This design was run with a modified .lib file in place of the original IHP SG13G2 PDK's. Gate delays, capacitances and power were changed (see the excerpt below), so these are not the results of the original IHP SG13G2. The PDK's .lef, .gds and wire RC files are unchanged.

--- config.mk ---
export PLATFORM = ihp-sg13g2
export DESIGN_NAME = mems_uart_tx_sched
export DESIGN_NICKNAME = d
export VERILOG_FILES = /design/src/rtl/mems_uart_pkg.sv /design/src/rtl/mems_rr_arbiter.sv /design/src/rtl/mems_uart_tx_sched.sv
export SDC_FILE = /design/constraint.sdc
export NUM_CORES = 1
export LEC_CHECK = 0
export BUFFER_PORTS_ARGS = -buffer_cell sg13g2_buf_2
export CORE_MARGIN = 18
export CORE_UTILIZATION = 53
export CTS_CLUSTER_DIAMETER = 80
export DETAILED_ROUTE_END_ITERATION = 6
export LIB_FILES = /design/modified/sg13g2_stdcell_typ_1p20V_25C.lib
export PLACE_DENSITY = 0.88
export SLEW_MARGIN = 5
export SYNTH_ARGS = -nofsm -noshare
export SYNTH_HDL_FRONTEND = slang
export SYNTH_HIERARCHICAL = 1
export SYNTH_SLANG_ARGS = --single-unit
export TNS_END_PERCENT = 20
--- constraint.sdc ---
create_clock -name sclk -period 2.1 [get_ports sclk]
set_clock_uncertainty 0.05 [all_clocks]
set_input_delay 0.105 -clock sclk [delete_from_list [all_inputs] [get_ports sclk]]
set_output_delay 0.105 -clock sclk [all_outputs]
set_load 0.05 [all_outputs]
--- src/rtl/mems_uart_pkg.sv ---
// mems_uart_pkg: shared widths, FSM encoding and default gap for the MEMS UART scheduler
package mems_uart_pkg;
  localparam int WORD_W = 16;
  localparam int BYTE_W = 8;
  localparam int GAP_CYCLES_DEF = 16;
  typedef enum logic [1:0] {
    IDLE    = 2'd0,
    SEND_HI = 2'd1,
    SEND_LO = 2'd2,
    GAP     = 2'd3
  } state_t;
endpackage

--- src/rtl/mems_rr_arbiter.sv ---
// mems_rr_arbiter: round-robin select with a registered rotating priority pointer
module mems_rr_arbiter #(
  parameter int NREQ = 4,
  parameter int IDW = $clog2(NREQ)
) (
  input  logic            sclk,
  input  logic            rst_n,
  input  logic [NREQ-1:0] req,
  input  logic            adv,
  output logic [NREQ-1:0] grant_next,
  output logic [IDW-1:0]  idx
);
  logic [IDW-1:0] ptr;
  logic [IDW-1:0] j;
  // first set request at or above the pointer, wrapping; scanned downward so the nearest wins
  always_comb begin
    idx = '0;
    j = '0;
    for (int k = NREQ - 1; k >= 0; k--) begin
      j = IDW'((int'(ptr) + k) % NREQ);
      if (req[j]) idx = j;
    end
    grant_next = |req ? NREQ'(1) << idx : '0;
  end
  // pointer moves just past the winner whenever a grant is taken
  always_ff @(posedge sclk) begin
    if (!rst_n) ptr <= '0;
    else if (adv) ptr <= (idx == IDW'(NREQ - 1)) ? '0 : idx + 1'b1;
  end
endmodule

--- src/rtl/mems_uart_tx_sched.sv ---
// mems_uart_tx_sched: round-robin scheduler sending 16-bit words as two UART bytes with an idle gap
module mems_uart_tx_sched
  import mems_uart_pkg::*;
#(
  parameter int NREQ = 4,
  parameter int GAP_CYCLES = GAP_CYCLES_DEF,
  parameter int GAP_W = 8
) (
  input  logic                    sclk,
  input  logic                    rst_n,
  input  logic [NREQ-1:0]         req,
  input  logic [NREQ*WORD_W-1:0]  req_data,
  output logic [NREQ-1:0]         grant,
  output logic [BYTE_W-1:0]       byte_data,
  output logic                    byte_valid,
  input  logic                    byte_ready,
  output logic                    busy,
  output logic [$clog2(NREQ)-1:0] cur_id,
  output logic [15:0]             words_sent
);
  localparam int IDW = $clog2(NREQ);
  localparam logic [GAP_W-1:0] GAP_LOAD = GAP_W'(GAP_CYCLES > 0 ? GAP_CYCLES - 1 : 0);
  state_t state, state_n;
  logic adv;
  logic [NREQ-1:0] grant_next;
  logic [IDW-1:0] idx;
  logic [WORD_W-1:0] sel_word;
  logic [BYTE_W-1:0] lo_byte;
  logic [GAP_W-1:0] gap_cnt;
  assign adv = (state == IDLE) && |req;
  assign sel_word = req_data[WORD_W*int'(idx) +: WORD_W];
  mems_rr_arbiter #(.NREQ(NREQ)) u_arb (
    .sclk(sclk),
    .rst_n(rst_n),
    .req(req),
    .adv(adv),
    .grant_next(grant_next),
    .idx(idx)
  );
  // next state: a byte leaves only on valid && ready, the gap ends when the counter hits zero
  always_comb begin
    state_n = state;
    case (state)
      IDLE:    state_n = |req ? SEND_HI : IDLE;
      SEND_HI: state_n = byte_ready ? SEND_LO : SEND_HI;
      SEND_LO: state_n = !byte_ready ? SEND_LO : (GAP_CYCLES > 0 ? GAP : IDLE);
      GAP:     state_n = (gap_cnt == '0) ? IDLE : GAP;
      default: state_n = IDLE;
    endcase
  end
  // registered outputs; the low byte is captured at grant so later req_data changes cannot leak in
  always_ff @(posedge sclk) begin
    if (!rst_n) begin
      state <= IDLE;
      grant <= '0;
      byte_data <= '0;
      byte_valid <= 1'b0;
      busy <= 1'b0;
      cur_id <= '0;
      words_sent <= '0;
      lo_byte <= '0;
      gap_cnt <= '0;
    end else begin
      state <= state_n;
      busy <= state_n != IDLE;
      grant <= adv ? grant_next : '0;
      if (adv) begin
        lo_byte <= sel_word[BYTE_W-1:0];
        byte_data <= sel_word[WORD_W-1:BYTE_W];
        byte_valid <= 1'b1;
        cur_id <= idx;
      end
      if (state == SEND_HI && byte_ready) byte_data <= lo_byte;
      if (state == SEND_LO && byte_ready) begin
        byte_valid <= 1'b0;
        words_sent <= words_sent + 1'b1;
        gap_cnt <= GAP_LOAD;
      end
      if (state == GAP) gap_cnt <= gap_cnt - 1'b1;
    end
  end
endmodule
--- ihp-sg13g2_excerpts/config.mk ---
# From ihp-sg13g2/config.mk (excerpt)
# A value set with ?= is a default, which the design's own settings replace.
export DONT_USE_CELLS += \
sg13g2_lgcp_1 \
sg13g2_sighold \
sg13g2_slgcp_1 \
sg13g2_dfrbp_2
export IO_PLACER_V ?= Metal2
export IO_PLACER_H ?= Metal3
export CORE_MARGIN ?= 17.5
export PLACE_DENSITY ?= 0.65
export MIN_ROUTING_LAYER    ?= Metal2
export MAX_ROUTING_LAYER    ?= Metal5
--- ihp-sg13g2_excerpts/tech.lef ---
# From ihp-sg13g2/lef/sg13g2_tech.lef (excerpt)
LAYER Metal2
  TYPE ROUTING ;
  DIRECTION VERTICAL ;
  PITCH 0.48 ;
  WIDTH 0.20 ;
END Metal2
LAYER Metal3
  TYPE ROUTING ;
  DIRECTION HORIZONTAL ;
  PITCH 0.42 ;
  WIDTH 0.20 ;
END Metal3
LAYER Metal4
  TYPE ROUTING ;
  DIRECTION VERTICAL ;
  PITCH 0.48 ;
  WIDTH 0.20 ;
END Metal4
LAYER Metal5
  TYPE ROUTING ;
  DIRECTION HORIZONTAL ;
  PITCH 0.42 ;
  WIDTH 0.20 ;
END Metal5
# From ihp-sg13g2/lef/sg13g2_stdcell.lef (excerpt)
SITE CoreSite
  CLASS CORE ;
  SIZE 0.48 BY 3.78 ;
END CoreSite
--- ihp-sg13g2_excerpts/setRC.tcl ---
# From ihp-sg13g2/setRC.tcl (excerpt)
# kohm/um and pF/um, for estimates until the routed wires are extracted.
set_layer_rc -layer Metal2 -resistance 2.53519E-03 -capacitance 1.69121E-04
set_layer_rc -layer Metal3 -resistance 1.54329E-03 -capacitance 1.82832E-04
set_layer_rc -layer Metal4 -resistance 6.31424E-04 -capacitance 1.66454E-04
set_layer_rc -layer Metal5 -resistance 6.84051E-04 -capacitance 8.57431E-05
set_wire_rc -signal -resistance 2.07259E-03 -capacitance 1.73072E-04
set_wire_rc -clock -resistance 2.48603E-03 -capacitance 1.44812E-04
--- ihp-sg13g2_excerpts/modified/cells.lib ---
/* modified .lib (not the original values) */
/* Excerpt of the modified library that the flow read. It holds, for a selection of cell families,
   the type with the most instances after synthesis of the first run. It also covers part of the
   worst setup path after layout of the first run. Some of that path's arcs have their delay table,
   with only the index points near the path's slews and loads. Where several tables fit an arc's
   edges, the slowest sets its delay; tables that set no delay on this path are left out. The other
   tables are samples, cut to their first index points. Other cells, attributes and tables are
   omitted. */
/* /design/modified/sg13g2_stdcell_typ_1p20V_25C.lib (modified) */
library (sg13g2_stdcell_typ_1p20V_25C) {
  delay_model : table_lookup;
  capacitive_load_unit (1,pf);
  leakage_power_unit : "1pW";
  time_unit : "1ns";
  voltage_unit : "1V";
  nom_voltage : 1.2;
  power_lut_template (POWER_7x7ds1) {
    variable_1 : input_transition_time;
    variable_2 : total_output_net_capacitance;
  }
  lu_table_template (TIMING_DELAY_7x7ds1) {
    variable_1 : input_net_transition;
    variable_2 : total_output_net_capacitance;
  }
  power_lut_template (passive_POWER_7x1ds1) {
    variable_1 : input_transition_time;
  }
  cell (sg13g2_a21o_2) {
    area : 14.5152;
    pin (X) {
      direction : "output";
      function : "((A1*A2)+B1)";
      max_capacitance : 0.6;
      timing () {
        related_pin : "A1";
        timing_sense : positive_unate;
        timing_type : combinational;
        when : "!B1";
        cell_fall (TIMING_DELAY_7x7ds1) {
          index_1 ("0.0966, 0.174");
          index_2 ("0.001, 0.0468");
          values ( \
            "0.173314, 0.263754", \
            "0.200259, 0.292471" \
          );
        }
      }
    }
    pin (A1) {
      direction : "input";
      capacitance : 0.00437708;
    }
    pin (A2) {
      direction : "input";
      capacitance : 0.00436749;
    }
    pin (B1) {
      direction : "input";
      capacitance : 0.00415028;
    }
  }
  cell (sg13g2_a21oi_1) {
    area : 9.072;
    cell_leakage_power : 214.072;
    pin (Y) {
      direction : "output";
      function : "!((A1*A2)+B1)";
      max_capacitance : 0.3;
      internal_power () {
        related_pin : "B1";
        rise_power (POWER_7x7ds1) {
          index_1 ("0.0186, 0.0966");
          index_2 ("0.001, 0.0234");
          values ( \
            "0.00246935, 0.00296204", \
            "0.0024039, 0.00268801" \
          );
        }
      }
    }
    pin (A1) {
      direction : "input";
      capacitance : 0.00455102;
    }
    pin (A2) {
      direction : "input";
      capacitance : 0.00460473;
    }
    pin (B1) {
      direction : "input";
      capacitance : 0.00434622;
    }
  }
  cell (sg13g2_and2_1) {
    area : 9.072;
    cell_leakage_power : 217.424;
    pin (X) {
      direction : "output";
      function : "(A*B)";
      max_capacitance : 0.3;
      timing () {
        related_pin : "A";
        timing_sense : positive_unate;
        timing_type : combinational;
        cell_rise (TIMING_DELAY_7x7ds1) {
          index_1 ("0.0186, 0.0966, 0.174");
          index_2 ("0.001, 0.0234, 0.039");
          values ( \
            "0.0430934, 0.0878033, 0.11621", \
            "0.0640167, 0.109359, 0.137717", \
            "0.0777472, 0.123627, 0.152131" \
          );
        }
      }
    }
    pin (A) {
      direction : "input";
      capacitance : 0.00302565;
    }
    pin (B) {
      direction : "input";
      capacitance : 0.00301798;
    }
  }
  cell (sg13g2_buf_1) {
    area : 7.2576;
    cell_leakage_power : 180.92;
    pin (X) {
      direction : "output";
      function : "A";
      max_capacitance : 0.3;
    }
    pin (A) {
      direction : "input";
      capacitance : 0.00233129;
    }
  }
  cell (sg13g2_buf_2) {
    area : 9.072;
    pin (X) {
      direction : "output";
      function : "A";
      max_capacitance : 0.6;
      timing () {
        related_pin : "A";
        timing_sense : positive_unate;
        timing_type : combinational;
        cell_fall (TIMING_DELAY_7x7ds1) {
          index_1 ("0.0186, 0.0966");
          index_2 ("0.001, 0.0468");
          values ( \
            "0.0689839, 0.138502", \
            "0.109981, 0.180968" \
          );
        }
      }
    }
    pin (A) {
      direction : "input";
      capacitance : 0.00269784;
    }
  }
  cell (sg13g2_buf_8) {
    area : 23.5872;
    pin (X) {
      direction : "output";
      function : "A";
      max_capacitance : 2.4;
      timing () {
        related_pin : "A";
        timing_sense : positive_unate;
        timing_type : combinational;
        cell_rise (TIMING_DELAY_7x7ds1) {
          index_1 ("0.174, 0.3294, 0.6408");
          index_2 ("0.001, 0.1872");
          values ( \
            "0.133652, 0.219509", \
            "0.173844, 0.264744", \
            "0.229259, 0.330958" \
          );
        }
      }
    }
    pin (A) {
      direction : "input";
      capacitance : 0.00882275;
    }
  }
  cell (sg13g2_dfrbpq_1) {
    area : 48.9888;
    cell_leakage_power : 867.877;
    pin (Q) {
      direction : "output";
      function : "IQ";
      max_capacitance : 0.3;
      timing () {
        related_pin : "CLK";
        timing_sense : non_unate;
        timing_type : rising_edge;
        cell_rise (TIMING_DELAY_7x7ds1) {
          index_1 ("0.0186, 0.0966");
          index_2 ("0.001, 0.0234");
          values ( \
            "0.15006, 0.212694", \
            "0.186128, 0.249314" \
          );
        }
      }
    }
    pin (CLK) {
      direction : "input";
      capacitance : 0.00307434;
      internal_power () {
        rise_power (passive_POWER_7x1ds1) {
          index_1 ("0.0186, 0.0966");
          values ( \
            "0.00950025, 0.00916803" \
          );
        }
      }
    }
    pin (D) {
      direction : "input";
      capacitance : 0.00157578;
    }
    pin (RESET_B) {
      direction : "input";
      capacitance : 0.00564619;
    }
    ff (IQ,IQN) {
      clear : "RESET_B'";
      clocked_on : "CLK";
      next_state : "D";
    }
  }
  cell (sg13g2_inv_1) {
    area : 5.4432;
    cell_leakage_power : 120.336;
    pin (Y) {
      direction : "output";
      function : "!(A)";
      max_capacitance : 0.3;
      timing () {
        related_pin : "A";
        timing_sense : negative_unate;
        timing_type : combinational;
        cell_rise (TIMING_DELAY_7x7ds1) {
          index_1 ("0.0186, 0.0966");
          index_2 ("0.0648, 0.108, 0.18");
          values ( \
            "0.183554, 0.293393, 0.476719", \
            "0.224435, 0.334372, 0.518464" \
          );
        }
      }
    }
    pin (A) {
      direction : "input";
      capacitance : 0.00309685;
    }
  }
  cell (sg13g2_mux4_1) {
    area : 38.1024;
    cell_leakage_power : 641.665;
    pin (X) {
      direction : "output";
      function : "(A0*(!S0*!S1))+(A1*(S0*!S1))+(A2*(!S0*S1))+(A3*(S0*S1))";
      max_capacitance : 0.3;
      timing () {
        related_pin : "S0";
        timing_sense : negative_unate;
        timing_type : combinational;
        when : "(A2 * !A3 * S1)";
        cell_fall (TIMING_DELAY_7x7ds1) {
          index_1 ("0.0186, 0.0966, 0.174");
          index_2 ("0.001, 0.0234");
          values ( \
            "0.210422, 0.297841", \
            "0.253182, 0.340449", \
            "0.28046, 0.367632" \
          );
        }
      }
      internal_power () {
        related_pin : "S1";
        rise_power (POWER_7x7ds1) {
          index_1 ("0.0186, 0.0966");
          index_2 ("0.001, 0.0234, 0.039");
          values ( \
            "0.00609791, 0.00634325, 0.00638072", \
            "0.00633849, 0.00663566, 0.00665518" \
          );
        }
      }
    }
    pin (A0) {
      direction : "input";
      capacitance : 0.00314411;
    }
    pin (A1) {
      direction : "input";
      capacitance : 0.00311851;
    }
    pin (A2) {
      direction : "input";
      capacitance : 0.00314259;
    }
    pin (A3) {
      direction : "input";
      capacitance : 0.00321238;
    }
    pin (S0) {
      direction : "input";
      capacitance : 0.00932112;
    }
    pin (S1) {
      direction : "input";
      capacitance : 0.0056704;
    }
  }
  cell (sg13g2_nand2_1) {
    area : 7.2576;
    cell_leakage_power : 89.3702;
    pin (Y) {
      direction : "output";
      function : "!(A*B)";
      max_capacitance : 0.3;
    }
    pin (A) {
      direction : "input";
      capacitance : 0.00392486;
    }
    pin (B) {
      direction : "input";
      capacitance : 0.00405024;
    }
  }
  cell (sg13g2_nand2b_1) {
    area : 9.072;
    pin (Y) {
      direction : "output";
      function : "!(!A_N*B)";
      max_capacitance : 0.3;
      timing () {
        related_pin : "B";
        timing_sense : negative_unate;
        timing_type : combinational;
        cell_rise (TIMING_DELAY_7x7ds1) {
          index_1 ("0.0186, 0.0966, 0.174");
          index_2 ("0.001, 0.0234, 0.039");
          values ( \
            "0.0274645, 0.0950116, 0.140607", \
            "0.0549562, 0.140519, 0.187248", \
            "0.0694819, 0.176903, 0.228845" \
          );
        }
      }
    }
    pin (A_N) {
      direction : "input";
      capacitance : 0.00304936;
    }
    pin (B) {
      direction : "input";
      capacitance : 0.0041145;
    }
  }
  cell (sg13g2_nor2_1) {
    area : 7.2576;
    cell_leakage_power : 140.141;
    pin (Y) {
      direction : "output";
      function : "!(A+B)";
      max_capacitance : 0.3;
      timing () {
        related_pin : "A";
        timing_sense : negative_unate;
        timing_type : combinational;
        cell_rise (TIMING_DELAY_7x7ds1) {
          index_1 ("0.0186, 0.0966");
          index_2 ("0.001, 0.0234");
          values ( \
            "0.0444648, 0.183292", \
            "0.0695472, 0.216282" \
          );
        }
      }
    }
    pin (A) {
      direction : "input";
      capacitance : 0.00462183;
    }
    pin (B) {
      direction : "input";
      capacitance : 0.00443697;
    }
  }
  cell (sg13g2_o21ai_1) {
    area : 9.072;
    cell_leakage_power : 291.272;
    pin (Y) {
      direction : "output";
      function : "!((A1+A2)*B1)";
      max_capacitance : 0.3;
      timing () {
        related_pin : "A1";
        timing_sense : negative_unate;
        timing_type : combinational;
        cell_rise (TIMING_DELAY_7x7ds1) {
          index_1 ("0.0186, 0.0966, 0.174");
          index_2 ("0.001, 0.0234, 0.039");
          values ( \
            "0.0528048, 0.176665, 0.261477", \
            "0.0753252, 0.202265, 0.287301", \
            "0.0899684, 0.224174, 0.309521" \
          );
        }
      }
    }
    pin (A1) {
      direction : "input";
      capacitance : 0.00475389;
    }
    pin (A2) {
      direction : "input";
      capacitance : 0.00471025;
    }
    pin (B1) {
      direction : "input";
      capacitance : 0.00452558;
    }
  }
  cell (sg13g2_or3_1) {
    area : 12.7008;
    cell_leakage_power : 226.777;
    pin (X) {
      direction : "output";
      function : "(A+B+C)";
      max_capacitance : 0.3;
      timing () {
        related_pin : "A";
        timing_sense : positive_unate;
        timing_type : combinational;
        cell_rise (TIMING_DELAY_7x7ds1) {
          index_1 ("0.0186, 0.0966");
          index_2 ("0.001, 0.0234, 0.039");
          values ( \
            "0.0471262, 0.0965038, 0.128412", \
            "0.0769727, 0.126638, 0.158517" \
          );
        }
      }
    }
    pin (A) {
      direction : "input";
      capacitance : 0.0028796;
    }
    pin (B) {
      direction : "input";
      capacitance : 0.00280567;
    }
    pin (C) {
      direction : "input";
      capacitance : 0.00266742;
    }
  }
  cell (sg13g2_tiehi) {
    area : 7.2576;
    cell_leakage_power : 131.229;
    pin (L_HI) {
      direction : "output";
      function : "1";
    }
  }
  cell (sg13g2_xnor2_1) {
    area : 14.5152;
    cell_leakage_power : 225.93;
    pin (Y) {
      direction : "output";
      function : "!(A^B)";
      max_capacitance : 0.3;
      timing () {
        related_pin : "A";
        timing_sense : non_unate;
        timing_type : combinational;
        cell_rise (TIMING_DELAY_7x7ds1) {
          index_1 ("0.0186, 0.0966, 0.174");
          index_2 ("0.001, 0.0234, 0.039");
          values ( \
            "0.0603797, 0.206921, 0.306745", \
            "0.090951, 0.242627, 0.342856", \
            "0.109942, 0.273467, 0.374562" \
          );
        }
      }
    }
    pin (A) {
      direction : "input";
      capacitance : 0.00601532;
    }
    pin (B) {
      direction : "input";
      capacitance : 0.00544449;
    }
  }
}
# results with the modified .lib
---- Word-level counts from Yosys, hierarchy flattened ----
Index checks and enable logic that the tools add are counted.
word-level totals
  memories kept ........................... 0
  word-level logic and storage cells ...... 60
  bits in read-only memories .............. 0
  bits in latches ......................... 0
  flip-flop bits (word level) ............. 52
  bits in writable memories ............... 0
  bits of input ports ..................... 71
cells by class
  order comparisons ....................... 4
  reductions and logical operators ........ 11
  eq/ne operators ......................... 4
  div/mod/pow operators ................... 0
  multiplexer cells ....................... 22
  shift operators ......................... 2
  multipliers ............................. 0
  bitwise gates (word level) .............. 1
  add/sub/neg operators ................... 6
operator list
  cell                                                                           number
  64-bit by 7-bit variable part select with 16-bit output                        1
  8-bit 2-to-1 mux                                                               4
  16-bit by 1-bit adder with 16-bit output (second input constant)               1
  2-bit 2-to-1 mux                                                               7
  2-bit by 3-bit less-than comparator with 1-bit output (second input constant)  4
  1-bit binary-select mux with 2-bit select                                      4
  8-bit zero test                                                                1
  2-bit one-hot mux with 4 select lines                                          1
  8-bit by 1-bit subtractor with 8-bit output (second input constant)            1
  2-bit equality test (second input constant)                                    3
  1-bit 2-to-1 mux                                                               6
  2-bit nonzero test                                                             3
  2-bit by 1-bit adder with 2-bit output (second input constant)                 2
  2-bit adder (second input constant)                                            2
  4-bit OR reduction                                                             1
  1-bit by 2-bit << shifter with 4-bit output (first input constant)             1
  1-bit logical AND                                                              3
  3-bit AND reduction                                                            1
  2-bit by 1-bit equality test with 1-bit output (second input constant)         1
  2-bit zero test                                                                1
  2-bit OR reduction                                                             1
  1-bit NOT                                                                      1

---- Depth between registers and ports, before layout ----
Gate-level depths: netlist of the first run.
  depth after elaboration ................. 10
  depth in mapped cells ................... 9
  gate-level depth less buffers ........... 7

---- Cells and area by module ----
Netlist of the first run, hierarchy kept.
modules (own cells, without submodules)
  module              instances  cells an instance  sequential area each (um^2)  area each (um^2)
  mems_uart_tx_sched  1          273                2449.4                       5016.6
  mems_rr_arbiter     1          32                 98.0                         386.4

---- Least setup slack after synthesis of the first run ----
No wires, ideal clock.
  path type ............................... register to register
  from .................................... reg u_arb.ptr[0]
  to ...................................... reg lo_byte[5]
  cell stages (with the launch flop) ...... 10
  data arrival time ....................... 1.429 ns
  required time ........................... 1.920 ns
  library setup time ...................... 0.130 ns
  path buffers ............................ 2
  setup slack ............................. 0.491 ns
  cell sequence ........................... dfrbpq_1 > nand2b_2 > nand3b_1 > a21o_2 > inv_1 > buf_4 > buf_4 > mux4_1 > nand2_1 > a21oi_1
on the way
  cells in the longest elaborated chain, start to end .. 8
RTL lines
  element                                                      RTL line                  text
  start, declared                                              mems_rr_arbiter.sv:13     logic [IDW-1:0] ptr;
  start signal, assigned                                       mems_rr_arbiter.sv:28     else if (adv) ptr <= (idx == IDW'(NREQ - 1)) ? '0 : idx + 1'b1;
  2-bit adder                                                  mems_rr_arbiter.sv:20     j = IDW'((int'(ptr) + k) % NREQ);
  1-bit binary-select mux with 2-bit select                    mems_rr_arbiter.sv:21     if (req[j]) idx = j;
  1-bit 2-to-1 mux (implied by the code)                       mems_rr_arbiter.sv:21
  2-bit 2-to-1 mux (3 in series)                               mems_rr_arbiter.sv:21
  2-bit 2-to-1 mux (*)                                         mems_rr_arbiter.sv:21
  via idx[0]                                                   mems_uart_tx_sched.sv:26  logic [IDW-1:0] idx;
  64-bit by 7-bit variable part select with 16-bit output (*)  mems_uart_tx_sched.sv:31  assign sel_word = req_data[WORD_W*int'(idx) +: WORD_W];
  end signal, assigned                                         mems_uart_tx_sched.sv:68  lo_byte <= sel_word[BYTE_W-1:0];
  end, declared                                                mems_uart_tx_sched.sv:28  logic [BYTE_W-1:0] lo_byte;
Mark *: on every way through the listed nets, which the timed path passes. The rest lies on a longest branch. The select of a mux whose other input is x is not followed.
A chain may end at the register's enable or synchronous reset.

---- Worst setup path after layout of the first run ----
  from .................................... in req[0]
  to ...................................... reg byte_data[4]
on the way
  cells in the longest elaborated chain, start to end .. 9
RTL lines
  element                                                      RTL line                  text
  start, declared                                              mems_uart_tx_sched.sv:11  input logic [NREQ-1:0] req,
  1-bit binary-select mux with 2-bit select                    mems_rr_arbiter.sv:21
  1-bit 2-to-1 mux (implied by the code)                       mems_rr_arbiter.sv:21
  2-bit 2-to-1 mux (3 in series)                               mems_rr_arbiter.sv:21
  2-bit 2-to-1 mux (*)                                         mems_rr_arbiter.sv:21
  via idx[0]                                                   mems_uart_tx_sched.sv:26
  64-bit by 7-bit variable part select with 16-bit output (*)  mems_uart_tx_sched.sv:31
  8-bit 2-to-1 mux (*)                                         mems_uart_tx_sched.sv:67  if (adv) begin
  8-bit 2-to-1 mux (*)                                         mems_uart_tx_sched.sv:73  if (state == SEND_HI && byte_ready) byte_data <= lo_byte;
  end signal, assigned                                         mems_uart_tx_sched.sv:69  byte_data <= sel_word[WORD_W-1:BYTE_W];
  end signal, assigned                                         mems_uart_tx_sched.sv:73
  end, declared                                                mems_uart_tx_sched.sv:14  output logic [BYTE_W-1:0] byte_data,
Marks and branches as above.

---- Cells and area after synthesis of the first run, for the excerpt's cell types ----
cells by type
  library cell                   number  total area (um^2)
  dfrbpq_1                       52      2547.4
  a21oi_1                        39      353.8
  nand2_1                        31      225.0
  nor2_1                         23      166.9
  inv_1                          17      92.5
  mux4_1                         16      609.6
  o21ai_1                        15      136.1
  and2_1                         13      117.9
  buf_1                          10      72.6
  xnor2_1                        8       116.1
  or3_1                          8       101.6
  nand2b_1                       5       45.4
  buf_2                          2       18.1
  tiehi                          2       14.5
  buf_8                          1       23.6
  a21o_2                         1       14.5
  types not in the excerpt (20)  62      747.3
  total                          305     5403.0

---- Slew, load and delay along the final worst setup path of the first run ----
With extracted wires. A load is pins plus wire; the timer also models wire resistance, so a delay can differ from the table's value at that load.
launch
  path type ............................... input to register
  input arrival ........................... 0.1050 ns
arc by arc
  library cell   pins   transitions  wire delay to the input (ns)  input slew (ns)  load (pF)  cell delay (ns)
  dlygate4sd3_1  A->X   fall->fall   0.0000                        0.0000           0.0032     0.4029
  buf_2          A->X   fall->fall   0.0000                        0.0425           0.0268     0.1208
  nand2b_1       B->Y   fall->rise   0.0002                        0.0599           0.0079     0.0657
  nand3_1        C->Y   rise->fall   0.0001                        0.0543           0.0064     0.1069
  a21o_2         A1->X  fall->fall   0.0001                        0.0968           0.0309     0.2321
  inv_1          A->Y   fall->rise   0.0002                        0.0855           0.0745     0.2418
  buf_8          A->X   rise->rise   0.0025                        0.2797           0.0946     0.2053
  mux4_1         S0->X  rise->fall   0.0004                        0.0747           0.0049     0.2566
  a22oi_1        B1->Y  fall->rise   0.0000                        0.0508           0.0074     0.1276
  a21oi_1        A2->Y  rise->fall   0.0001                        0.1281           0.0026     0.1040
at the end point
  data arrival time ....................... 1.9724 ns
  required time ........................... 2.1966 ns
  setup slack ............................. 0.2242 ns

# results with the modified .lib
==> summary.json, run 1 <==
{
  "global_route": {
    "grt_overflow_total": 0,
    "grt.total_usage": 0.0871,
    "antenna_found_initial": 0,
    "pin_count_of_the_biggest_net_entering_global_routing": 9,
    "first_global_vias": 2765,
    "global_route_wire_length_before_repair_um": 18500
  },
  "timing": {
    "maxSlewHeadroom": 0.845,
    "fanout_violations": 0,
    "worst_slew_pin_slew_ns": 0.388,
    "finalWorstPathRequiredPeriod_ns": 1.88,
    "setup_viol_count_final": 0,
    "rsz0062_at_grt": "no",
    "tns_ns": 0,
    "period_share": 0.893,
    "maxClockFrequency_mhz": 533,
    "final_hold_violations": 0,
    "finalMaxSlewViolations": 0
  },
  "hold_path": {
    "hold_path_class": "in -> reg",
    "count_of_cells_along_the_worst_hold_path": 2,
    "hold_end": "byte_valid$_SDFFE_PP0P_",
    "startpoint_of_the_lowest_slack_hold_path": "byte_ready"
  },
  "clocking": {
    "clock_sinks": 52,
    "cts.reportedPaths.clkPinSlew_ns": 0.06,
    "clk_path_buf_depth": 2,
    "tritoncts_clock_tree": "done",
    "worst_skew_late_latency_ns": 0.27,
    "cts.root.buffer_cell": "sg13g2_buf_4",
    "maximum_level_of_the_cts_h_tree": 3,
    "numCtsBuffers": 9,
    "ctsResizeCount": 0
  },
  "finish": {
    "layout.cells.non_filler": 479,
    "fillers": 465,
    "synthToLayoutAreaGrowth_pct": 27.5,
    "layout-drive-gt1-share": 0.253,
    "n_antenna_cell": 0,
    "layout.cells.most_common_list": "sg13g2_buf_2 (103), sg13g2_dfrbpq_1 (52), sg13g2_tiehi (52)",
    "layout_commonest_cell": "sg13g2_buf_2",
    "nNetsFinal": 548
  },
  "outcome": {
    "status": "completed"
  },
  "routing": {
    "drtPass1Iterations": 4,
    "drt.antenna.violating_nets": 0,
    "viasPerCell": 5.59,
    "drt-initial-drc-count": 275,
    "wl_per_cell_um": 24.6,
    "wl_um": 11800,
    "drt_drc_violations_left": 0,
    "vias": 2677
  },
  "floorplan": {
    "fp.dieArea_um2": 18800,
    "n_tap_cell": 0,
    "initial_core_util": 0.548,
    "ios": 103,
    "core_region_area_um2": 9860,
    "die_w_um": 137,
    "rows": 26,
    "die_height_um": 137
  },
  "synth": {
    "fraction_of_the_mapped_netlist_area_in_compound_gates": 0.113,
    "synth.top_cell.area_share": 0.471,
    "synth.ff_latch_count": 52,
    "netlist.top_cell.by_area": "sg13g2_dfrbpq_1",
    "synth_simple_gate_area_share": 0.202,
    "synth.yosys.seq_area_share": 0.471,
    "ys_types": 36,
    "synth_comb_area_leader": "simple AND/OR/NAND/NOR gates",
    "synth.area.top_cells": "sg13g2_dfrbpq_1 (47%), sg13g2_mux4_1 (11%), sg13g2_a21oi_1 (6.5%)",
    "synthMuxAreaShare": 0.130,
    "syn-mean-instance-area_um2": 17.7,
    "yosys_warnings": 4,
    "synthCells": 305,
    "synth_area_um2": 5400,
    "dominantRegCellSynth": "sg13g2_dfrbpq_1",
    "xor_xnor_share_of_the_synthesized_area": 0.0269
  },
  "flow_run": {
    "maximum_capacitance_violations": 0
  },
  "place": {
    "place_congestion": 0.604,
    "dp_hpwl_um": 9720,
    "portBuffers": 102,
    "post-place-cells": 464
  },
  "setup_path": {
    "regToRegStartpoint": "u_arb/ptr[0]$_SDFFE_PN0P_",
    "critical_path_class": "in -> reg",
    "rr_worst_depth": 8,
    "crit_path_cell_trace": "dlygate4sd3_1 -> buf_2 -> nand2b_1 -> nand3_1 -> a21o_2 -> inv_1 -> buf_8 -> mux4_1 -> a22oi_1 -> a21oi_1",
    "timing.critical_path.slowest_stage_cell": "sg13g2_dlygate4sd3_1",
    "maximum_net_fanout_on_the_critical_path": 8,
    "max_stage_delay_ns": 0.40,
    "rrSetupSlack_ns": 0.29,
    "worst_setup_path_end_kind": "flip-flop",
    "crit-reg2reg-capture": "byte_data[4]$_SDFFE_PN0P_",
    "worstPathRequired_ns": 2.20,
    "cp.arrival_ns": 1.97,
    "startpoint_type": "input port"
  },
  "power": {
    "p_per_area_nw_per_um2": 315,
    "report.power.total_uw": 2170,
    "vdd_ir_drop_max_mv": 5.58,
    "leakagePower_uw": 0.457
  }
}
-- kinds of logic after synthesis --
family,after synthesis
and+or+nand+nor,120
AOI/OAI and AO/OA,64
DFF,52
buffers and inverters,36
muxes,21
xor gates and xnor gates,10
other,2
-- flip-flops by register name, summed over array words and instances (netlist names) --
name	flops
grant	4
state	2
byte_data	8
u_arb/ptr	2
busy	1
lo_byte	8
gap_cnt	8
cur_id	2
words_sent	16
byte_valid	1
-- metrics by stage --
stage           util  area (um^2)  setup WS [ns]  hold slack [ns]
6_report       0.699         6890          0.224           0.0224
5_1_grt        0.699         6890          0.153           0.0140
3_3_place_gp   0.680         6700          0.385            0.253
3_5_place_dp   0.680         6700          0.301            0.260
2_1_floorplan      -         5770          0.491            0.121
4_1_cts        0.699         6890          0.233          0.00752
-- cell usage after synthesis, types with 2 or more instances --
| cell | instances |
|---|---|
| sg13g2_a21oi_1 | 39 |
| sg13g2_a22oi_1 | 7 |
| sg13g2_and2_1 | 13 |
| sg13g2_buf_1 | 10 |
| sg13g2_buf_2 | 2 |
| sg13g2_buf_4 | 6 |
| sg13g2_dfrbpq_1 | 52 |
| sg13g2_inv_1 | 17 |
| sg13g2_mux2_1 | 4 |
| sg13g2_mux4_1 | 16 |
| sg13g2_nand2_1 | 31 |
| sg13g2_nand2b_1 | 5 |
| sg13g2_nand3_1 | 11 |
| sg13g2_nand3b_1 | 3 |
| sg13g2_nand4_1 | 8 |
| sg13g2_nor2_1 | 23 |
| sg13g2_nor2b_1 | 4 |
| sg13g2_nor4_1 | 5 |
| sg13g2_o21ai_1 | 15 |
| sg13g2_or3_1 | 8 |
| sg13g2_or4_1 | 2 |
| sg13g2_tiehi | 2 |
| sg13g2_xnor2_1 | 8 |
| sg13g2_xor2_1 | 2 |
-- per-layer routing --
metal | global-route usage | routed length [um] | vias up | part of all wire
Metal2 | 0.243 | 6390 | 1162 | 0.54
Metal3 | 0.120 | 4850 | 85 | 0.41
Metal4 | 0.00147 | 550 | 0 | 0.047
Metal5 | 0 | 0 | - | 0
Metal1 | - | - | 1430 | -
-- power breakdown --
part           switching, uW  internal, uW  total, uW
Clock                    222           136        358
Combinational            306           230        536
Sequential              41.4          1240       1280
-- worst max-delay path by stage --
stage	start	endpoint	slack [ns]
after floorplan	u_arb/ptr[0]$_SDFFE_PN0P_	lo_byte[5]$_SDFFE_PN0P_	0.49
after global placement	u_arb/ptr[0]$_SDFFE_PN0P_	byte_data[4]$_SDFFE_PN0P_	0.38
after detailed placement	u_arb/ptr[0]$_SDFFE_PN0P_	byte_data[4]$_SDFFE_PN0P_	0.30
after CTS	req[0]	byte_data[4]$_SDFFE_PN0P_	0.23
after global routing	req[0]	byte_data[4]$_SDFFE_PN0P_	0.15
final	req[0]	byte_data[4]$_SDFFE_PN0P_	0.22
-- layout make-up --
| cell class | count | area [um^2] | area share |
|---|---|---|---|
| sequential | 52 | 2550 | 0.370 |
| timing repair buffer | 130 | 1170 | 0.170 |
| clock buffer | 9 | 131 | 0.0190 |
| multi-input combinational | 215 | 2550 | 0.370 |
| inverter | 17 | 92.5 | 0.0134 |
| tie | 52 | 377 | 0.0548 |
| clock inverter | 4 | 21.8 | 0.00316 |
-- worst max-delay path, delay by kind of cell --
family	cells	cell delay [ns]
simple gates	2	0.18
compound gates	3	0.46
mux	1	0.26
buf+inv	4	0.97
-- what timing repair did --
item	4_1_cts	5_1_grt
setup buffers	0	0
hold endpoints to repair	3	0
hold buffers	2	0
Note: power is estimated with default switching activity, not from simulation.
==> inputs of run 2 (changes only) <==
==> constraint.sdc (replaced) <==
create_clock -name sclk -period 2.3 [get_ports sclk]
set_clock_uncertainty 0.05 [all_clocks]
set_input_delay 0.115 -clock sclk [delete_from_list [all_inputs] [get_ports sclk]]
set_output_delay 0.115 -clock sclk [all_outputs]
set_load 0.05 [all_outputs]
# results with the modified .lib
==> run 2 against run 1 <==
- sequential share of layout area up 0.24 points
- global-route usage down 0.69 points
- utilization down 0.44 points
- critical endpoint is now byte_data[5]$_SDFFE_PN0P_
- highest routed layer is now Metal5
==> summary.json, run 2 (synthesized netlist as in run 1, its figures left out) <==
{
  "floorplan": {
    "core_region_area_um2": 9860,
    "ios": 103,
    "n_tap_cell": 0,
    "die_w_um": 137,
    "die_height_um": 137,
    "rows": 26,
    "fp.dieArea_um2": 18800,
    "initial_core_util": 0.548
  },
  "global_route": {
    "grt_use_metal2": 0.212,
    "grt_util_metal4": 0.00270,
    "pin_count_of_the_biggest_net_entering_global_routing": 9,
    "first_global_vias": 2660,
    "grt.total_usage": 0.0802,
    "grtUsagemetal3": 0.118,
    "antenna_found_initial": 0,
    "global_route_wire_length_before_repair_um": 17300,
    "grt_busiest_layer": "Metal2",
    "grt_overflow_total": 0
  },
  "routing": {
    "viasPerCell": 5.56,
    "vias": 2647,
    "wl_per_cell_um": 23.3,
    "drt_drc_violations_left": 0,
    "drt.antenna.violating_nets": 0,
    "wl_um": 11100,
    "drtPass1Iterations": 4,
    "drt-initial-drc-count": 234
  },
  "setup_path": {
    "worst_setup_path_end_kind": "flip-flop",
    "regToRegStartpoint": "u_arb/ptr[0]$_SDFFE_PN0P_",
    "crit-reg2reg-capture": "byte_data[5]$_SDFFE_PN0P_",
    "crit_path_cell_trace": "dlygate4sd3_1 -> buf_2 -> nand2b_1 -> nand3_1 -> a21o_2 -> inv_1 -> buf_2 -> mux4_1 -> a22oi_1 -> a21oi_1",
    "startpoint_type": "input port",
    "cp.arrival_ns": 2.12,
    "cp.depth": 10,
    "max_stage_delay_ns": 0.40,
    "rrSetupSlack_ns": 0.36,
    "crit_top_cell": "sg13g2_buf_2",
    "worstPathRequired_ns": 2.40,
    "timing.critical_path.slowest_stage_cell": "sg13g2_dlygate4sd3_1",
    "critical_path_class": "in -> reg",
    "rr_worst_depth": 8,
    "maximum_net_fanout_on_the_critical_path": 8,
    "critical_path.top_delay_family": "buffers and inverters",
    "critical_path_buffers_and_inverters": 4
  },
  "timing": {
    "maxSlewHeadroom": 0.837,
    "final_hold_violations": 0,
    "setup_viol_count_final": 0,
    "holdWs_ns": 0.0537,
    "period_share": 0.876,
    "finalMaxSlewViolations": 0,
    "maxClockFrequency_mhz": 497,
    "rsz0062_at_grt": "no",
    "finalWorstPathRequiredPeriod_ns": 2.01,
    "fanout_violations": 0,
    "tns_ns": 0,
    "worst_slew_pin_slew_ns": 0.407
  },
  "finish": {
    "synthToLayoutAreaGrowth_pct": 26.7,
    "n_antenna_cell": 0,
    "layout_commonest_cell": "sg13g2_buf_2",
    "layout.cells.most_common_list": "sg13g2_buf_2 (104), sg13g2_dfrbpq_1 (52), sg13g2_tiehi (52)",
    "layout-drive-gt1-share": 0.252,
    "largest_register_ff_count": 16,
    "nNetsFinal": 545,
    "stdcell_area_um2": 6850,
    "top_register": "words_sent",
    "fillers": 460
  },
  "outcome": {
    "status": "completed"
  },
  "clocking": {
    "cts.reportedPaths.clkPinSlew_ns": 0.06,
    "postCtsSetupBuffers": 0,
    "worst_skew_late_latency_ns": 0.27,
    "numCtsBuffers": 9,
    "clk_path_buf_depth": 2,
    "maximum_level_of_the_cts_h_tree": 3,
    "cts.root.buffer_cell": "sg13g2_buf_4",
    "ctsResizeCount": 0,
    "tritoncts_clock_tree": "done",
    "cts_hold_buf": 1,
    "clock_sinks": 52
  },
  "hold_path": {
    "startpoint_of_the_lowest_slack_hold_path": "byte_ready",
    "count_of_cells_along_the_worst_hold_path": 2,
    "hold_end": "byte_valid$_SDFFE_PP0P_",
    "hold_path_class": "in -> reg"
  },
  "place": {
    "dp_hpwl_um": 9030,
    "place_congestion": 0.599,
    "portBuffers": 102,
    "place_area_um2": 6660
  },
  "power": {
    "p_per_area_nw_per_um2": 288,
    "report.power.total_uw": 1970,
    "p_seq_frac": 0.590,
    "vdd_ir_drop_max_mv": 2.59,
    "comb_power_share": 0.244,
    "power_frac_clock": 0.166,
    "swShare": 0.261,
    "p_int_uw": 1460,
    "power.net_switching_uw": 515,
    "leakagePower_uw": 0.467
  },
  "flow_run": {
    "maximum_capacitance_violations": 0
  }
}
==> run 2: cell types whose count changed in the layout (fill, tap and decap cells not counted), sizes merged <==
cell and change:
buf -3
==> run 2: how the worst max path moves through the flow <==
stage	from	endpoint	slack, ns
2_1_floorplan	u_arb/ptr[0]$_SDFFE_PN0P_	lo_byte[5]$_SDFFE_PN0P_	0.69
3_3_place_gp	u_arb/ptr[0]$_SDFFE_PN0P_	byte_data[5]$_SDFFE_PN0P_	0.46
3_5_place_dp	u_arb/ptr[0]$_SDFFE_PN0P_	byte_data[5]$_SDFFE_PN0P_	0.39
4_1_cts	req[0]	byte_data[5]$_SDFFE_PN0P_	0.31
5_1_grt	req[0]	byte_data[4]$_SDFFE_PN0P_	0.23
6_report	req[0]	byte_data[5]$_SDFFE_PN0P_	0.29
==> run 2: area by class of cell <==
class	count	area, um^2	share of cell area
clock inverters	4	21.8	0.00318
multi-input cells	215	2550	0.372
flip-flops and latches	52	2550	0.372
clock buffers	9	131	0.0191
repair buffers	127	1130	0.165
tie cells	52	377	0.0551
inverters	17	92.5	0.0135
==> run 2: per-stage QoR <==
step / worst slack (ns) / std cells / util
3_5_place_dp: 0.394 / 461 / 0.676
6_report: 0.286 / 476 / 0.694
3_3_place_gp: 0.460 / 461 / 0.676
2_1_floorplan: 0.691 / 355 / -
5_1_grt: 0.225 / 476 / 0.694
4_1_cts: 0.305 / 475 / 0.693
==> run 2: power by group through the flow <==
stage / clock, uW / sequential, uW / combinational, uW
after floorplan: 0 / 1230 / 309
after global placement: 0 / 1180 / 465
after detailed placement: 0 / 1180 / 476
after CTS: 340 / 1160 / 479
after global routing: 374 / 1170 / 520
final: 328 / 1160 / 481
==> run 2: routing by layer <==
| metal | routed length (um) | up-vias |
|---|---|---|
| Metal2 | 5760 | 1147 |
| Metal5 | 10 | - |
| Metal4 | 438 | 4 |
| Metal3 | 4870 | 72 |
| Metal1 | - | 1424 |
==> run 2: worst register-to-register path, stage delays in order (launching register included) <==
cell and delay [ns]:
sg13g2_dfrbpq_1 0.23, sg13g2_nand2b_1 0.12, sg13g2_nand3_1 0.11, sg13g2_a21o_2 0.24
sg13g2_inv_1 0.23, sg13g2_buf_2 0.31, sg13g2_mux4_1 0.31, sg13g2_a22oi_1 0.12
sg13g2_a21oi_1 0.10
==> inputs of run 3 (changes only) <==
==> constraint.sdc (replaced) <==
create_clock -name sclk -period 2.04 [get_ports sclk]
set_clock_uncertainty 0.05 [all_clocks]
set_input_delay 0.102 -clock sclk [delete_from_list [all_inputs] [get_ports sclk]]
set_output_delay 0.102 -clock sclk [all_outputs]
set_load 0.05 [all_outputs]
# results with the modified .lib
==> run 3 against run 2 <==
- utilization grew 0.24 points
- die area unchanged
- via count is 0.91% higher
- clock power increased by 13%
- sequential cell count unchanged
- global-route usage rose by 0.079 points
- register-to-register slack lost 0.15 ns
- critical path type unchanged
- largest cell class unchanged
==> summary.json, run 3 (synthesized netlist as in run 1, its figures left out) <==
{
  "outcome": {
    "status": "completed"
  },
  "power": {
    "leakagePower_uw": 0.456,
    "power_frac_clock": 0.166,
    "power.net_switching_uw": 581,
    "p_int_uw": 1650,
    "p_seq_frac": 0.590,
    "comb_power_share": 0.245,
    "vdd_ir_drop_max_mv": 2.93,
    "swShare": 0.261,
    "p_per_area_nw_per_um2": 324
  },
  "place": {
    "place_area_um2": 6680,
    "preCtsSetupSlack_ns": 0.217,
    "portBuffers": 102,
    "dp_hpwl_um": 9220,
    "place_congestion": 0.603
  },
  "routing": {
    "wire_length_the_detailed_router_placed_on_metal2_um": 5810,
    "wl_um": 11200,
    "drtPass1Iterations": 4,
    "routed-wl-metal4_um": 438,
    "detailroute.wirelength.metal3_um": 4910,
    "drt-initial-drc-count": 281,
    "drt.antenna.violating_nets": 0,
    "vias": 2671,
    "wl_per_cell_um": 23.5,
    "viasPerCell": 5.60,
    "drt_drc_violations_left": 0
  },
  "finish": {
    "layout-drive-gt1-share": 0.254,
    "nNetsFinal": 546,
    "layout.cells.most_common_list": "sg13g2_buf_2 (104), sg13g2_dfrbpq_1 (52), sg13g2_tiehi (52)",
    "stdcell_area_um2": 6870,
    "layout_commonest_cell": "sg13g2_buf_2",
    "largest_register_ff_count": 16,
    "synthToLayoutAreaGrowth_pct": 27.1,
    "fillers": 473,
    "top_register": "words_sent",
    "n_antenna_cell": 0
  },
  "clocking": {
    "ctsResizeCount": 0,
    "maximum_level_of_the_cts_h_tree": 3,
    "tritoncts_clock_tree": "done",
    "clock_sinks": 52,
    "cts.reportedPaths.clkPinSlew_ns": 0.06,
    "worst_skew_late_latency_ns": 0.27,
    "clk_path_buf_depth": 2,
    "numCtsBuffers": 9,
    "cts.root.buffer_cell": "sg13g2_buf_4"
  },
  "timing": {
    "maxClockFrequency_mhz": 528,
    "finalWorstPathRequiredPeriod_ns": 1.89,
    "worst_slew_pin_slew_ns": 0.393,
    "finalMaxSlewViolations": 0,
    "fanout_violations": 0,
    "rsz0062_at_grt": "no",
    "maxSlewHeadroom": 0.843,
    "worst_slack_ns": 0.146,
    "tns_ns": 0,
    "period_share": 0.928,
    "final_hold_violations": 0,
    "setup_viol_count_final": 0
  },
  "global_route": {
    "global_route_wire_length_before_repair_um": 17500,
    "grt_overflow_total": 0,
    "pin_count_of_the_biggest_net_entering_global_routing": 9,
    "antenna_found_initial": 0,
    "grt.total_usage": 0.0810,
    "first_global_vias": 2721
  },
  "setup_path": {
    "crit_top_cell": "sg13g2_buf_2",
    "critical_path_buffers_and_inverters": 4,
    "cp.arrival_ns": 1.99,
    "worstPathRequired_ns": 2.13,
    "timing.critical_path.slowest_stage_cell": "sg13g2_dlygate4sd3_1",
    "max_stage_delay_ns": 0.40,
    "maximum_net_fanout_on_the_critical_path": 7,
    "crit_path_cell_trace": "dlygate4sd3_1 -> buf_2 -> nand2b_2 -> nand3b_1 -> a21o_2 -> inv_1 -> buf_2 -> mux4_1 -> nand2_1 -> a21oi_1",
    "startpoint_type": "input port",
    "critical_path_class": "in -> reg",
    "critical_path.top_delay_family": "buffers and inverters",
    "worst_setup_path_end_kind": "flip-flop"
  },
  "floorplan": {
    "fp.dieArea_um2": 18800,
    "die_height_um": 137,
    "rows": 26,
    "initial_core_util": 0.548,
    "core_region_area_um2": 9860,
    "ios": 103,
    "die_w_um": 137,
    "n_tap_cell": 0
  },
  "hold_path": {
    "hold_path_class": "in -> reg"
  },
  "flow_run": {
    "maximum_capacitance_violations": 0
  }
}
-- run 3: final timing paths --
check,start,endpoint,slack [ns],cells past startpoint
worst max-delay path,req[0],lo_byte[5]$_SDFFE_PN0P_,0.15,10
worst min-delay path,byte_ready,byte_valid$_SDFFE_PP0P_,0.04,2
worst max register to register,u_arb/ptr[0]$_SDFFE_PN0P_,lo_byte[5]$_SDFFE_PN0P_,0.21,8
worst min register to register,lo_byte[4]$_SDFFE_PN0P_,lo_byte[4]$_SDFFE_PN0P_,0.28,2
-- run 3: layout make-up --
| cell class | count | area, um^2 | share of cell area |
|---|---|---|---|
| Sequential cell | 52 | 2550 | 0.371 |
| Multi-Input combinational cell | 215 | 2550 | 0.371 |
| Timing Repair Buffer | 128 | 1150 | 0.168 |
| Tie cell | 52 | 377 | 0.0549 |
| Clock buffer | 9 | 131 | 0.0190 |
| Inverter | 17 | 92.5 | 0.0135 |
| Clock inverter | 4 | 21.8 | 0.00317 |
-- run 3: what timing repair did --
action	in CTS	in global routing
hold endpoints to repair	3	0
setup buffers	0	0
hold buffers	2	0
-- run 3: worst reg2reg max path: cells and delay by family (launching register included) --
family	cells	stage delay [ns]
flops	1	0.23
simple gates	3	0.28
mux	1	0.30
compound gates	2	0.31
buf+inv	2	0.55
-- run 3: power by group through the flow --
stage	clock, uW	combinational [uW]	sequential, uW
after detailed placement	0	541	1330
after floorplan	0	349	1390
after CTS	383	545	1310
after global routing	416	590	1320
final	369	545	1310
after global placement	0	525	1330
-- run 3: layer usage --
metal	share of wire	vias up	global-route usage
Metal5	0.0040	-	0
Metal3	0.44	69	0.122
Metal2	0.52	1177	0.213
Metal4	0.039	2	0.000737
Metal1	-	1423	-
-- run 3: per-stage QoR --
step / util / cells / hold slack [ns] / total power (uW)
after CTS: 0.697 / 477 / 0.0232 / 2240
after global placement: 0.678 / 462 / 0.255 / 1860
after global routing: 0.697 / 477 / 0.0169 / 2320
after floorplan: - / 355 / 0.118 / 1730
after detailed placement: 0.678 / 462 / 0.266 / 1870
final: 0.697 / 477 / 0.0398 / 2230
